==> src/rtl/operand_loader.sv <==
// operand_loader: debounced buttons load two 8-bit mux operands from sw and toggle the select.
// Optional auto-toggle of s while both operands are valid: define OPERAND_LOADER_AUTO_TOGGLE_EN.
module operand_loader #(
  parameter int DEBOUNCE_CYCLES = 4,
  parameter int TOGGLE_PERIOD   = 8
) (
  input  logic       clk,
  input  logic       reset,
  input  logic [7:0] sw,
  input  logic       btn_load_x,
  input  logic       btn_load_y,
  input  logic       btn_sel,
  output logic [7:0] x,
  output logic [7:0] y,
  output logic       s,
  output logic       x_valid,
  output logic       y_valid,
  output logic       ready
);
  typedef enum logic [1:0] {IDLE, PRESS_WAIT, HELD, RELEASE_WAIT} state_t;
  localparam logic [16:0] DB = 17'(DEBOUNCE_CYCLES);
  logic [2:0] sync1_q, sync2_q, pulse;
  logic [7:0] x_q, y_q;
  logic       s_q, x_valid_q, y_valid_q, wrap;
  always_ff @(posedge clk) begin
    if (reset) begin
      sync1_q <= '0;
      sync2_q <= '0;
    end else begin
      sync1_q <= {btn_sel, btn_load_y, btn_load_x};
      sync2_q <= sync1_q;
    end
  end
  for (genvar i = 0; i < 3; i++) begin : g_db
    state_t      st_q;
    logic [15:0] cnt_q;
    logic [16:0] nxt;
    logic        up, enter_q, pulse_q;
    assign nxt = {1'b0, cnt_q} + 17'd1;
    assign up = (st_q == IDLE || st_q == PRESS_WAIT) && sync2_q[i] && nxt >= DB;
    assign pulse[i] = pulse_q;
    // the press pulse trails the HELD transition by one register stage
    always_ff @(posedge clk) begin
      if (reset) begin
        st_q    <= IDLE;
        cnt_q   <= '0;
        enter_q <= 1'b0;
        pulse_q <= 1'b0;
      end else begin
        enter_q <= up;
        pulse_q <= enter_q;
        if (st_q == IDLE || st_q == PRESS_WAIT) begin
          st_q  <= !sync2_q[i] ? IDLE : up ? HELD : PRESS_WAIT;
          cnt_q <= (!sync2_q[i] || up) ? '0 : nxt[15:0];
        end else begin
          st_q  <= sync2_q[i] ? HELD : nxt >= DB ? IDLE : RELEASE_WAIT;
          cnt_q <= (sync2_q[i] || nxt >= DB) ? '0 : nxt[15:0];
        end
      end
    end
  end
`ifdef OPERAND_LOADER_AUTO_TOGGLE_EN
  localparam logic [15:0] TP = 16'(TOGGLE_PERIOD);
  logic [15:0] tcnt_q;
  assign wrap = ready && (tcnt_q + 16'd1 == TP);
  always_ff @(posedge clk) begin
    if (reset) tcnt_q <= '0;
    else tcnt_q <= (ready && !wrap) ? tcnt_q + 16'd1 : '0;
  end
`else
  assign wrap = 1'b0;
`endif
  always_ff @(posedge clk) begin
    if (reset) begin
      x_q       <= '0;
      y_q       <= '0;
      s_q       <= 1'b0;
      x_valid_q <= 1'b0;
      y_valid_q <= 1'b0;
    end else begin
      if (pulse[0]) begin
        x_q       <= sw;
        x_valid_q <= 1'b1;
      end
      if (pulse[1]) begin
        y_q       <= sw;
        y_valid_q <= 1'b1;
      end
      s_q <= s_q ^ (pulse[2] | wrap);
    end
  end
  assign x       = x_q;
  assign y       = y_q;
  assign s       = s_q;
  assign x_valid = x_valid_q;
  assign y_valid = y_valid_q;
  assign ready   = x_valid_q & y_valid_q;
endmodule
==> config.mk <==
export PLATFORM = asap7
export DESIGN_NAME = operand_loader
export DESIGN_NICKNAME = d
export VERILOG_FILES = /design/src/rtl/operand_loader.sv
export SDC_FILE = /design/constraint.sdc
export NUM_CORES = 1
export LEC_CHECK = 0
export ABC_AREA = 1
export BUFFER_PORTS_ARGS = -buffer_cell BUFx3_ASAP7_75t_R
export CORE_UTILIZATION = 55
export CORNER = BC
export CTS_BUF_LIST = BUFx16f_ASAP7_75t_R
export CTS_CLUSTER_DIAMETER = 15
export CTS_CLUSTER_SIZE = 30
export DETAILED_ROUTE_END_ITERATION = 16
export PLACE_DENSITY = 0.79
export REMOVE_ABC_BUFFERS = 1
export SLEW_MARGIN = 5
export SYNTH_ARGS = -nofsm -noshare
export SYNTH_HDL_FRONTEND = slang
export SYNTH_SLANG_ARGS = --single-unit
==> constraint.sdc <==
# times in ps, capacitances in fF
create_clock -name clk -period 223 [get_ports clk]
set_clock_uncertainty 5 [all_clocks]
set_input_delay 0 -clock clk [delete_from_list [all_inputs] [get_ports clk]]
set_output_delay 0 -clock clk [all_outputs]
set_load 1 [all_outputs]
-- Yosys cells after proc, flatten, opt, wreduce, memory -nomap -nowiden
Index checks and enable logic that the tools add are counted.
- $lt $le $gt $ge: 3
- bitwise logic cells: 2
- equal/unequal tests: 3
- $add $sub $neg: 3
- reduce and logical (&&, ||, !) cells: 21
- mux-type cells: 24
- operators with widths (kind ; count):
    $mux 16 ; 9
    $add 16x1->17 const B ; 3
    $ge 17x3->1 const B ; 3
    $mux 2 ; 15
    $logic_or 1x1->1 ; 9
    $eq 2x1->1 const B ; 3
    $logic_and 1x1->1 ; 6
    $logic_not 2->1 ; 3
    $logic_not 1->1 ; 3
    $and 1x1->1 ; 1
    $xor 1x1->1 ; 1
- logic and storage cells: 75
- flip-flop bits (word level): 85
- input port bits: 13

-- Logic depth before layout (Yosys ltp)
Gate-level depths: netlist (run 1).
- word-level depth: 7
- gate-level depth with buffers: 5
- gate-level depth less buffers: 3

-- Worst setup path after synthesis (run 1)
No wires, ideal clock.
- path kind: register to register
- start: register g_db[1].pulse_q
- end: register y_q[6], in the netlist y[6]
- cell stages (with the launch flop): 5
- arrival: 91.6 ps
- setup slack: 111.3 ps
- path buffers: 2
- cells stage by stage: DFFHQNx1 -> BUFx4f -> BUFx6f -> OAI21x1 -> AOI21x1
- RTL lines (element ; RTL line ; text):
    start, declared ; 38 ; logic up, enter_q, pulse_q;
    start signal, assigned ; 51 ; pulse_q <= enter_q;
    end signal, assigned ; 86 ; y_q <= sw;
    end, declared ; 23 ; logic [7:0] x_q, y_q;

==> results.py, run 1 <==
metrics = {
    "route": {
        "finalWirelength_um": 313,
        "dr.pass1.iters": 2,
        "detail-route-antenna-nets": 0,
        "post_drt_wl_per_cell_um": 1.20,
        "drc": 0,
        "first_iter_violations": 4,
        "viasPerCell": 5.05,
        "vias": 1314,
        "wl_m2_um": 119,
        "routed-wl-m3_um": 156,
        "m4_length_um": 30,
    },
    "cts": {
        "cts_tree": "done",
        "clockRootBuffer": "BUFx16f",
        "ctsLongestPathBuffers": 2,
        "clk_pin_slew_ps": 10,
        "cts_max_level": 2,
        "post_cts_resized": 0,
        "clkLatencyLatePin_ps": 31,
        "clock_sink_count": 40,
        "cts_made_buffers": 5,
    },
    "die": {
        "die_y_um": 8.48,
        "io_pins": 33,
        "fp.dieW_um": 8.48,
        "die_area_um2": 71.9,
        "initial_core_util_pct": 57.9,
        "rows": 23,
        "coreArea_um2": 39.9,
    },
    "placed_design": {
        "gp_congestion": 0.469,
        "hpwl_um": 231,
        "place_area_um2": 26.2,
        "port_buffers": 32,
    },
    "timing": {
        "tns_ps": 0,
        "grt_setup_unrepaired": "no",
        "tightest_slew_ps": 118,
        "relSlewSlack_pct": 63.0,
        "post-route-period-util_pct": 63.7,
        "final_max_slew_viol_count": 0,
        "final-setup-viol-count": 0,
        "hold_violations": 0,
        "period_minus_slack_ps": 142,
        "fmaxAchievable_ghz": 7.04,
    },
    "synthesis": {
        "synth_area_per_cell_um2": 0.151,
        "ys_seq_elements": 40,
        "synth_top_cell_area_share_pct": 50.5,
        "synth_cell_types": 17,
        "synth_area_leaders": "DFFHQNx1 51%, NOR2x1 9.8%, OAI21x1 6.6%",
        "yosysWarnings": 1,
        "yosys.area.top_type": "DFFHQNx1",
        "synth-seq-area-share_pct": 50.5,
        "syn_inst": 153,
        "netlist_area_um2": 23.1,
    },
    "finish": {
        "n_antenna_cell": 0,
        "drive_gt1_share_pct": 38.3,
        "final.fill_count": 172,
        "area_growth_pct": 29.7,
        "nets": 226,
        "fin_area_um2": 30.0,
    },
    "global_route": {
        "grt_max_degree": 20,
        "grt_usage_pct": 6.17,
        "grt_pass1_wl_um": 555,
        "grt_pass1_vias": 1379,
        "grt-ovfl-total": 0,
    },
    "outcome": {
        "outcome": "completed",
    },
    "power_and_ir_drop": {
        "power.total_mw": 0.638,
        "peakVddDrop_uv": 10400,
        "intPower_mw": 0.504,
        "seqPwrFrac_pct": 43.4,
        "p_leak_nw": 17.5,
        "p_switching_mw": 0.134,
        "swShare_pct": 21.0,
        "clkPwrFrac_pct": 51.0,
        "power_density_nw_per_um2": 21300,
        "power_frac_comb_pct": 5.6,
    },
    "critical_path": {
        "arrival_ps": 155,
        "critPathLaunchType": "flip-flop",
        "required_ps": 236,
        "critPathMaxStageDelay_ps": 86,
        "critPathTopFamily": "flip-flops",
        "critPathMaxFanout": 17,
        "worstSetupPathType": "reg2reg",
        "worstPathCellList": "NOR2x1 -> AOI211x1",
        "endpoint_kind": "flip-flop",
        "slowest_stage": "DFFHQNx1",
        "cp_num_buf_inv": 0,
    },
    "flow_run": {
        "maxCapViolCount": 0,
    },
    "worst_hold_path": {
        "hold_class": "in2reg",
    },
}
synth_stat cells:
master / count
AND2x2: 6
AND3x2: 2
AOI211x1: 8
AOI21x1: 10
BUFx12f: 2
BUFx4f: 3
BUFx6f: 2
DFFHQNx1: 40
INVx1: 25
INVx11: 1
NAND2x1: 6
NOR2x1: 26
NOR3x1: 4
OAI21x1: 13
OR2x2: 1
XNOR2x2: 3
XOR2x2: 1
routing by layer:
metal | track usage [%] | part of all wire, %
M4 | 3.93 | 9.6
M7 | 0 | 0
M5 | 1.31 | 1.9
M6 | 0 | 0
M3 | 12.6 | 50
M2 | 12.3 | 38
cell usage in the layout, fill, tap and decap left out:
master     n
INVx3      3
AOI211x1   8
NOR2x1    26
NAND2x1    6
DFFHQNx1  40
INVx1     25
XOR2x2     1
OAI21x1   13
BUFx16f    5
INVx11     1
AOI21x1   10
AND3x2     2
NOR3x1     4
OR2x2      1
BUFx3     34
BUFx2     26
XNOR2x2    3
AND2x2     6
timing repair:
action / CTS / global route
hold buffers: 26 / 0
setup buffers: 0 / 0
endpoints found under the hold margin: 27 / 0
flip-flops by register name (all words and copies together) (netlist names):
signal and count:
g_db.enter_q 3, s 1, sync2_q 3, x 8
y_valid 1, sync1_q 3, g_db.pulse_q 3, y 8
x_valid 1, g_db.cnt_q 6, g_db.st_q 3
cell families after synthesis:
family	share of synthesized area, %
simple gates	18.4
flops	50.5
buf+inv	10.6
compound gates	17.7
xor+xnor	2.78
final cells by class:
class | instances | area [µm²] | area share, %
multi-input combinational | 80 | 8.98 | 30.0
clock inverter | 3 | 0.219 | 0.730
sequential | 40 | 11.7 | 38.9
inverter | 26 | 1.28 | 4.28
tap | 46 | 1.34 | 4.48
clock buffer | 5 | 1.60 | 5.35
timing repair buffer | 60 | 4.87 | 16.3
through the flow:
stage	utilization, %	setup slack (ps)	hold WS, ps	cells
3_5_place_dp	65.8	84.1	8.00	226
3_3_place_gp	65.8	87.2	8.02	226
6_report	75.1	80.9	1.91	260
2_1_floorplan	-	84.7	-10.3	146
4_1_cts	75.1	80.7	2.92	260
5_1_grt	75.1	76.4	2.92	260
worst reg2reg max path: cells and delay by family (launching register included):
family / cells / stage delay, ps
AO/OA/AOI/OAI: 1 / 14
flip-flops: 1 / 86
AND/OR/NAND/NOR: 1 / 24
power groups by stage:
stage | combinational [mW] | clock, mW | sequential (mW)
global route | 0.0372 | 0.337 | 0.276
floorplan | 0.0125 | 0 | 0.283
CTS | 0.0357 | 0.328 | 0.277
finish | 0.0356 | 0.325 | 0.277
detailed placement | 0.0256 | 0 | 0.283
global placement | 0.0256 | 0 | 0.283
final timing paths:
kind,start,endpoint,slack (ps),cells after the start
max,g_db[0].pulse_q,x[2],81,2
min,reset,g_db[2].pulse_q,2,3
max reg2reg,g_db[0].pulse_q,x[2],81,2
min reg2reg,g_db[0].enter_q,g_db[0].pulse_q,26,1
Power figures use the tool's default switching activity.
==> run 2, diff against run 1 <==
Settings changed: CORE_UTILIZATION 55 to 52, PLACE_DENSITY 0.79 to 0.75.
Clock period 223 ps to 150 ps, I/O delays scaled along.
==> run 2 against run 1 <==
  * Total power rose by 48%
  * Cell count rose by 2.3%
  * Count of clock-buffer cells in the layout did not move
  * Cell area rose by 1.4%
  * Die area rose by 4.4%
  * Via count rose by 7.2%
==> results.py, run 2 (same netlist as run 1, synthesis figures left out) <==
metrics = {
    "outcome": {
        "outcome": "completed",
    },
    "flow_run": {
        "maxCapViolCount": 0,
    },
    "die": {
        "die_area_um2": 75.1,
        "die_y_um": 8.66,
        "initial_core_util_pct": 54.1,
        "fp.dieW_um": 8.66,
        "rows": 24,
        "coreArea_um2": 42.7,
        "io_pins": 33,
    },
    "timing": {
        "tightest_slew_ps": 38.4,
        "final_max_slew_viol_count": 0,
        "tns_ps": 0,
        "grt_setup_unrepaired": "no",
        "post-route-period-util_pct": 73.7,
        "hold_violations": 0,
        "period_minus_slack_ps": 110,
        "relSlewSlack_pct": 88.0,
        "whs_ps": 3.45,
        "final-setup-viol-count": 0,
        "fmaxAchievable_ghz": 9.05,
    },
    "placed_design": {
        "hpwl_um": 263,
        "port_buffers": 32,
        "place_area_um2": 26.6,
        "gp_congestion": 0.494,
    },
    "route": {
        "wl_m2_um": 135,
        "routed-wl-m3_um": 195,
        "dr.pass1.iters": 3,
        "drc": 0,
        "vias": 1409,
        "viasPerCell": 5.30,
        "detail-route-antenna-nets": 0,
        "finalWirelength_um": 369,
        "first_iter_violations": 9,
        "post_drt_wl_per_cell_um": 1.39,
        "m4_length_um": 26,
    },
    "finish": {
        "final_cell_mix": "40 x DFFHQNx1, 36 x BUFx3, 27 x BUFx2",
        "nets": 230,
        "area_growth_pct": 31.5,
        "n_antenna_cell": 0,
        "final_common_cell": "DFFHQNx1",
        "fin_util_pct": 71.1,
        "fin_area_um2": 30.4,
        "drive_gt1_share_pct": 39.4,
        "final.fill_count": 191,
    },
    "critical_path": {
        "cp_num_buf_inv": 1,
        "endpoint_kind": "flip-flop",
        "critPathLaunchType": "flip-flop",
        "critPathTopFamily": "flip-flops",
        "critPathMaxStageDelay_ps": 50,
        "required_ps": 165,
        "arrival_ps": 126,
        "slowest_stage": "DFFHQNx1",
        "worstSetupPathType": "reg2reg",
        "critPathMaxFanout": 11,
        "worstPathCellList": "BUFx6f -> OAI21x1 -> AOI21x1",
    },
    "cts": {
        "cts_made_buffers": 5,
        "clkLatencyLatePin_ps": 32,
        "cts_tree": "done",
        "clockRootBuffer": "BUFx16f",
        "cts_max_level": 2,
        "clk_pin_slew_ps": 8,
        "clock_sink_count": 40,
        "post_cts_resized": 0,
        "ctsLongestPathBuffers": 2,
        "cts_setup_buffers": 0,
    },
    "power_and_ir_drop": {
        "power.total_mw": 0.943,
        "p_leak_nw": 18.0,
        "power_density_nw_per_um2": 31100,
        "peakVddDrop_uv": 8870,
    },
    "global_route": {
        "grt-ovfl-total": 0,
        "grt_pass1_wl_um": 645,
        "grt_max_degree": 20,
        "grt_pass1_vias": 1456,
        "grt_usage_pct": 6.76,
    },
    "worst_hold_path": {
        "hold_class": "in2reg",
    },
}
run 2: cell types whose count changed in the layout (fill, tap and decap cells not counted):
cell | previous run | this run
BUFx2 | 26 | 27
BUFx3 | 34 | 36
BUFx6f | 0 | 1
INVx2 | 0 | 3
INVx3 | 3 | 0
run 2: worst min-delay path: stages:
cell and delay, ps:
BUFx2 11, BUFx3 11, BUFx2 14, OAI21x1 9, AOI21x1 5
run 2: timing repair:
item	in CTS	in global routing
hold endpoints to repair	24	0
endpoints found under the setup margin	0	0
hold buffers	27	0
run 2: final timing paths:
kind	start	endpoint	depth (start not counted)	slack [ps]
setup / recovery	g_db[1].pulse_q	y[6]	3	40
setup reg to reg	g_db[1].pulse_q	y[6]	3	40
hold / removal	sw[4]	y[4]	5	3
hold reg to reg	sync1_q[2]	sync2_q[2]	1	28
run 2: area by class of cell:
cell class | instances | area [µm²] | share of cell area, %
clock buffer | 5 | 1.60 | 5.28
clock inverter | 3 | 0.175 | 0.576
inverter | 26 | 1.28 | 4.22
multi-input combinational | 80 | 8.98 | 29.6
sequential | 40 | 11.7 | 38.4
tap | 48 | 1.40 | 4.61
timing repair buffer | 64 | 5.26 | 17.3
run 2: power by group:
group / leakage, nW / switching, mW / internal, mW
Clock: 1.73 / 0.167 / 0.309
Sequential: 6.58 / 0.00306 / 0.409
Combinational: 9.71 / 0.0266 / 0.0283
run 2: per-stage QoR:
step / instances / worst slack (ps)
after floorplan: 146 / 11.7
final: 266 / 39.5
after CTS: 266 / 39.9
after global routing: 266 / 36.0
after detailed placement: 231 / 38.0
after global placement: 231 / 40.0
run 2: metal layers:
| metal | global-route usage, % | share of wire (%) | up-vias |
|---|---|---|---|
| M1 | - | - | 598 |
| M2 | 13.2 | 37 | 740 |
| M3 | 14.8 | 53 | 56 |
| M4 | 2.43 | 7.0 | 15 |
| M5 | 2.21 | 3.3 | 0 |
| M6 | 0 | 0 | 0 |
| M7 | 0 | 0 | - |
==> run 3, diff against run 2 <==
Settings changed: CORE_UTILIZATION 52 to 47, PLACE_DENSITY 0.75 to 0.72.
Clock period 150 ps to 90 ps, I/O delays scaled along.
==> run 3 against run 2 <==
  * The run now ends with negative setup slack unresolved
  * Combinational power up 74%
  * Via count up 6.0%
  * Total power up 66%
  * Die area up 8.1%
  * Hold slack worse by 0.23 ps
  * Sequential power up 67%
  * Core utilization down 1.1 points
  * Cell area up 8.4%
  * Global-route usage down 0.27 points
  * Count of clock-buffer cells in the layout unchanged
  * Setup slack worse by 55 ps
  * Critical path type unchanged
  * Largest power group unchanged
==> results.py, run 3 (same netlist as run 1, synthesis figures left out) <==
metrics = {
    "outcome": {
        "outcome": "finished with violations",
        "violations": "negative setup slack",
    },
    "global_route": {
        "m3_usage_pct": 14.1,
        "globalRoutem2Util_pct": 12.2,
        "grt_pass1_wl_um": 653,
        "gr-usage-m4_pct": 2.34,
        "top_usage_layer": "M3",
        "grt_usage_pct": 6.49,
        "grt-ovfl-total": 0,
        "grt_pass1_vias": 1581,
        "grt_max_degree": 20,
    },
    "finish": {
        "drive_gt1_share_pct": 47.3,
        "layoutNonFillerInstCount": 293,
        "multiInputGateArea_um2": 9.16,
        "final_common_cell": "BUFx3",
        "nets": 255,
        "final.fill_count": 226,
        "final_cell_mix": "59 x BUFx3, 40 x DFFHQNx1, 27 x BUFx2",
        "n_antenna_cell": 0,
        "area_growth_pct": 42.5,
        "fin_area_um2": 32.9,
        "fin_util_pct": 70.0,
        "seq_area_um2": 11.7,
    },
    "critical_path": {
        "critPathMaxFanout": 8,
        "worstPathCellList": "BUFx6f -> NOR2x1 -> AOI211x1",
        "worstSetupPathType": "reg2reg",
        "required_ps": 103,
        "endpoint_kind": "flip-flop",
        "arrival_ps": 119,
        "critPathLaunchType": "flip-flop",
        "critPathMaxStageDelay_ps": 44,
        "rrSetupSlack_ps": -15,
        "slowest_stage": "DFFHQNx1",
    },
    "die": {
        "die_area_um2": 81.2,
        "die_y_um": 9.01,
        "initial_core_util_pct": 49.1,
        "rows": 25,
        "io_pins": 33,
        "coreArea_um2": 47.0,
        "fp.dieW_um": 9.01,
    },
    "timing": {
        "fmaxAchievable_ghz": 9.50,
        "post-route-period-util_pct": 117,
        "grt_setup_unrepaired": "yes",
        "hold_violations": 0,
        "tightest_slew_ps": 31.6,
        "period_minus_slack_ps": 105,
        "final_max_slew_viol_count": 0,
        "relSlewSlack_pct": 90.1,
        "final-setup-viol-count": 50,
        "setup_ws_ps": -15.2,
    },
    "cts": {
        "clkLatencyLatePin_ps": 31,
        "cts_made_buffers": 5,
        "cts_tree": "done",
        "ctsLongestPathBuffers": 2,
        "clk_pin_slew_ps": 8,
        "cts_max_level": 2,
        "clockRootBuffer": "BUFx16f",
        "clock_sink_count": 40,
    },
    "flow_run": {
        "maxCapViolCount": 0,
    },
    "placed_design": {
        "gp_congestion": 0.515,
        "dp_worst_setup_slack_ps": -14.9,
        "dp.cells": 236,
        "hpwl_um": 255,
        "port_buffers": 32,
        "place_area_um2": 27.0,
    },
    "route": {
        "drc": 0,
        "vias": 1494,
        "first_iter_violations": 5,
        "dr.pass1.iters": 2,
        "post_drt_wl_per_cell_um": 1.30,
        "detail-route-antenna-nets": 0,
        "viasPerCell": 5.10,
        "finalWirelength_um": 381,
    },
    "power_and_ir_drop": {
        "power.total_mw": 1.57,
        "power_density_nw_per_um2": 47700,
        "p_leak_nw": 22.2,
        "peakVddDrop_uv": 20300,
    },
    "worst_hold_path": {
        "hold_class": "in2reg",
    },
}
==> run 3: changes by cell type in the layout (fill, tap and decap cells not counted) <==
cell     delta
BUFx3      +23
BUFx6f      +2
NOR2x1      -2
NOR2x2      +2
INVx1       -1
INVx2       +1
NAND2x1     -1
NAND2x2     +1
==> run 3: cell type report <==
class | instances | area share, %
flip-flops and latches | 40 | 35.4
well taps | 50 | 4.43
multi-input cells | 80 | 27.8
inverters | 26 | 3.94
clock buffers | 5 | 4.87
clock inverters | 3 | 0.531
repair buffers | 89 | 23.0
==> run 3: per-stage QoR <==
step	setup TNS, ps	hold WS, ps
floorplan	-880	-10.3
finish	-421	3.22
global route	-551	4.16
detailed placement	-307	8.14
global placement	-279	8.09
CTS	-415	2.89
==> run 3: what timing repair did <==
action                                  in CTS  in global routing
resized for setup                            3                  3
hold buffers                                26                  0
cloned                                       2                  0
hold endpoints to repair                    27                  0
pin swaps                                   13                  1
setup buffers                               18                  3
endpoints found under the setup margin      49                 51
==> run 3: layer usage <==
| layer | wire, µm | vias up |
|---|---|---|
| M1 | - | 648 |
| M2 | 140 | 772 |
| M3 | 196 | 56 |
| M4 | 28 | 18 |
| M5 | 16 | 0 |
| M6 | 0 | 0 |
| M7 | 0 | - |
==> run 3: power by group <==
group,total (mW),switching (mW),internal (mW)
clock network,0.788,0.272,0.516
logic,0.0953,0.0460,0.0494
registers,0.686,0.00487,0.681
==> run 3: critical path, delay by kind of cell (launching register included) <==
kind | cells | cell delay (ps)
compound gates | 1 | 11
buf+inv | 1 | 20
flops | 1 | 44
simple gates | 1 | 11
==> run 3: path summary, 6_finish.rpt <==
kind | startpoint | end | depth (start not counted)
setup / recovery | g_db[0].pulse_q | x[7] | 3
setup reg to reg | g_db[0].pulse_q | x[7] | 3
hold reg to reg | g_db[2].enter_q | g_db[2].pulse_q | 1
hold / removal | sw[4] | y[4] | 5
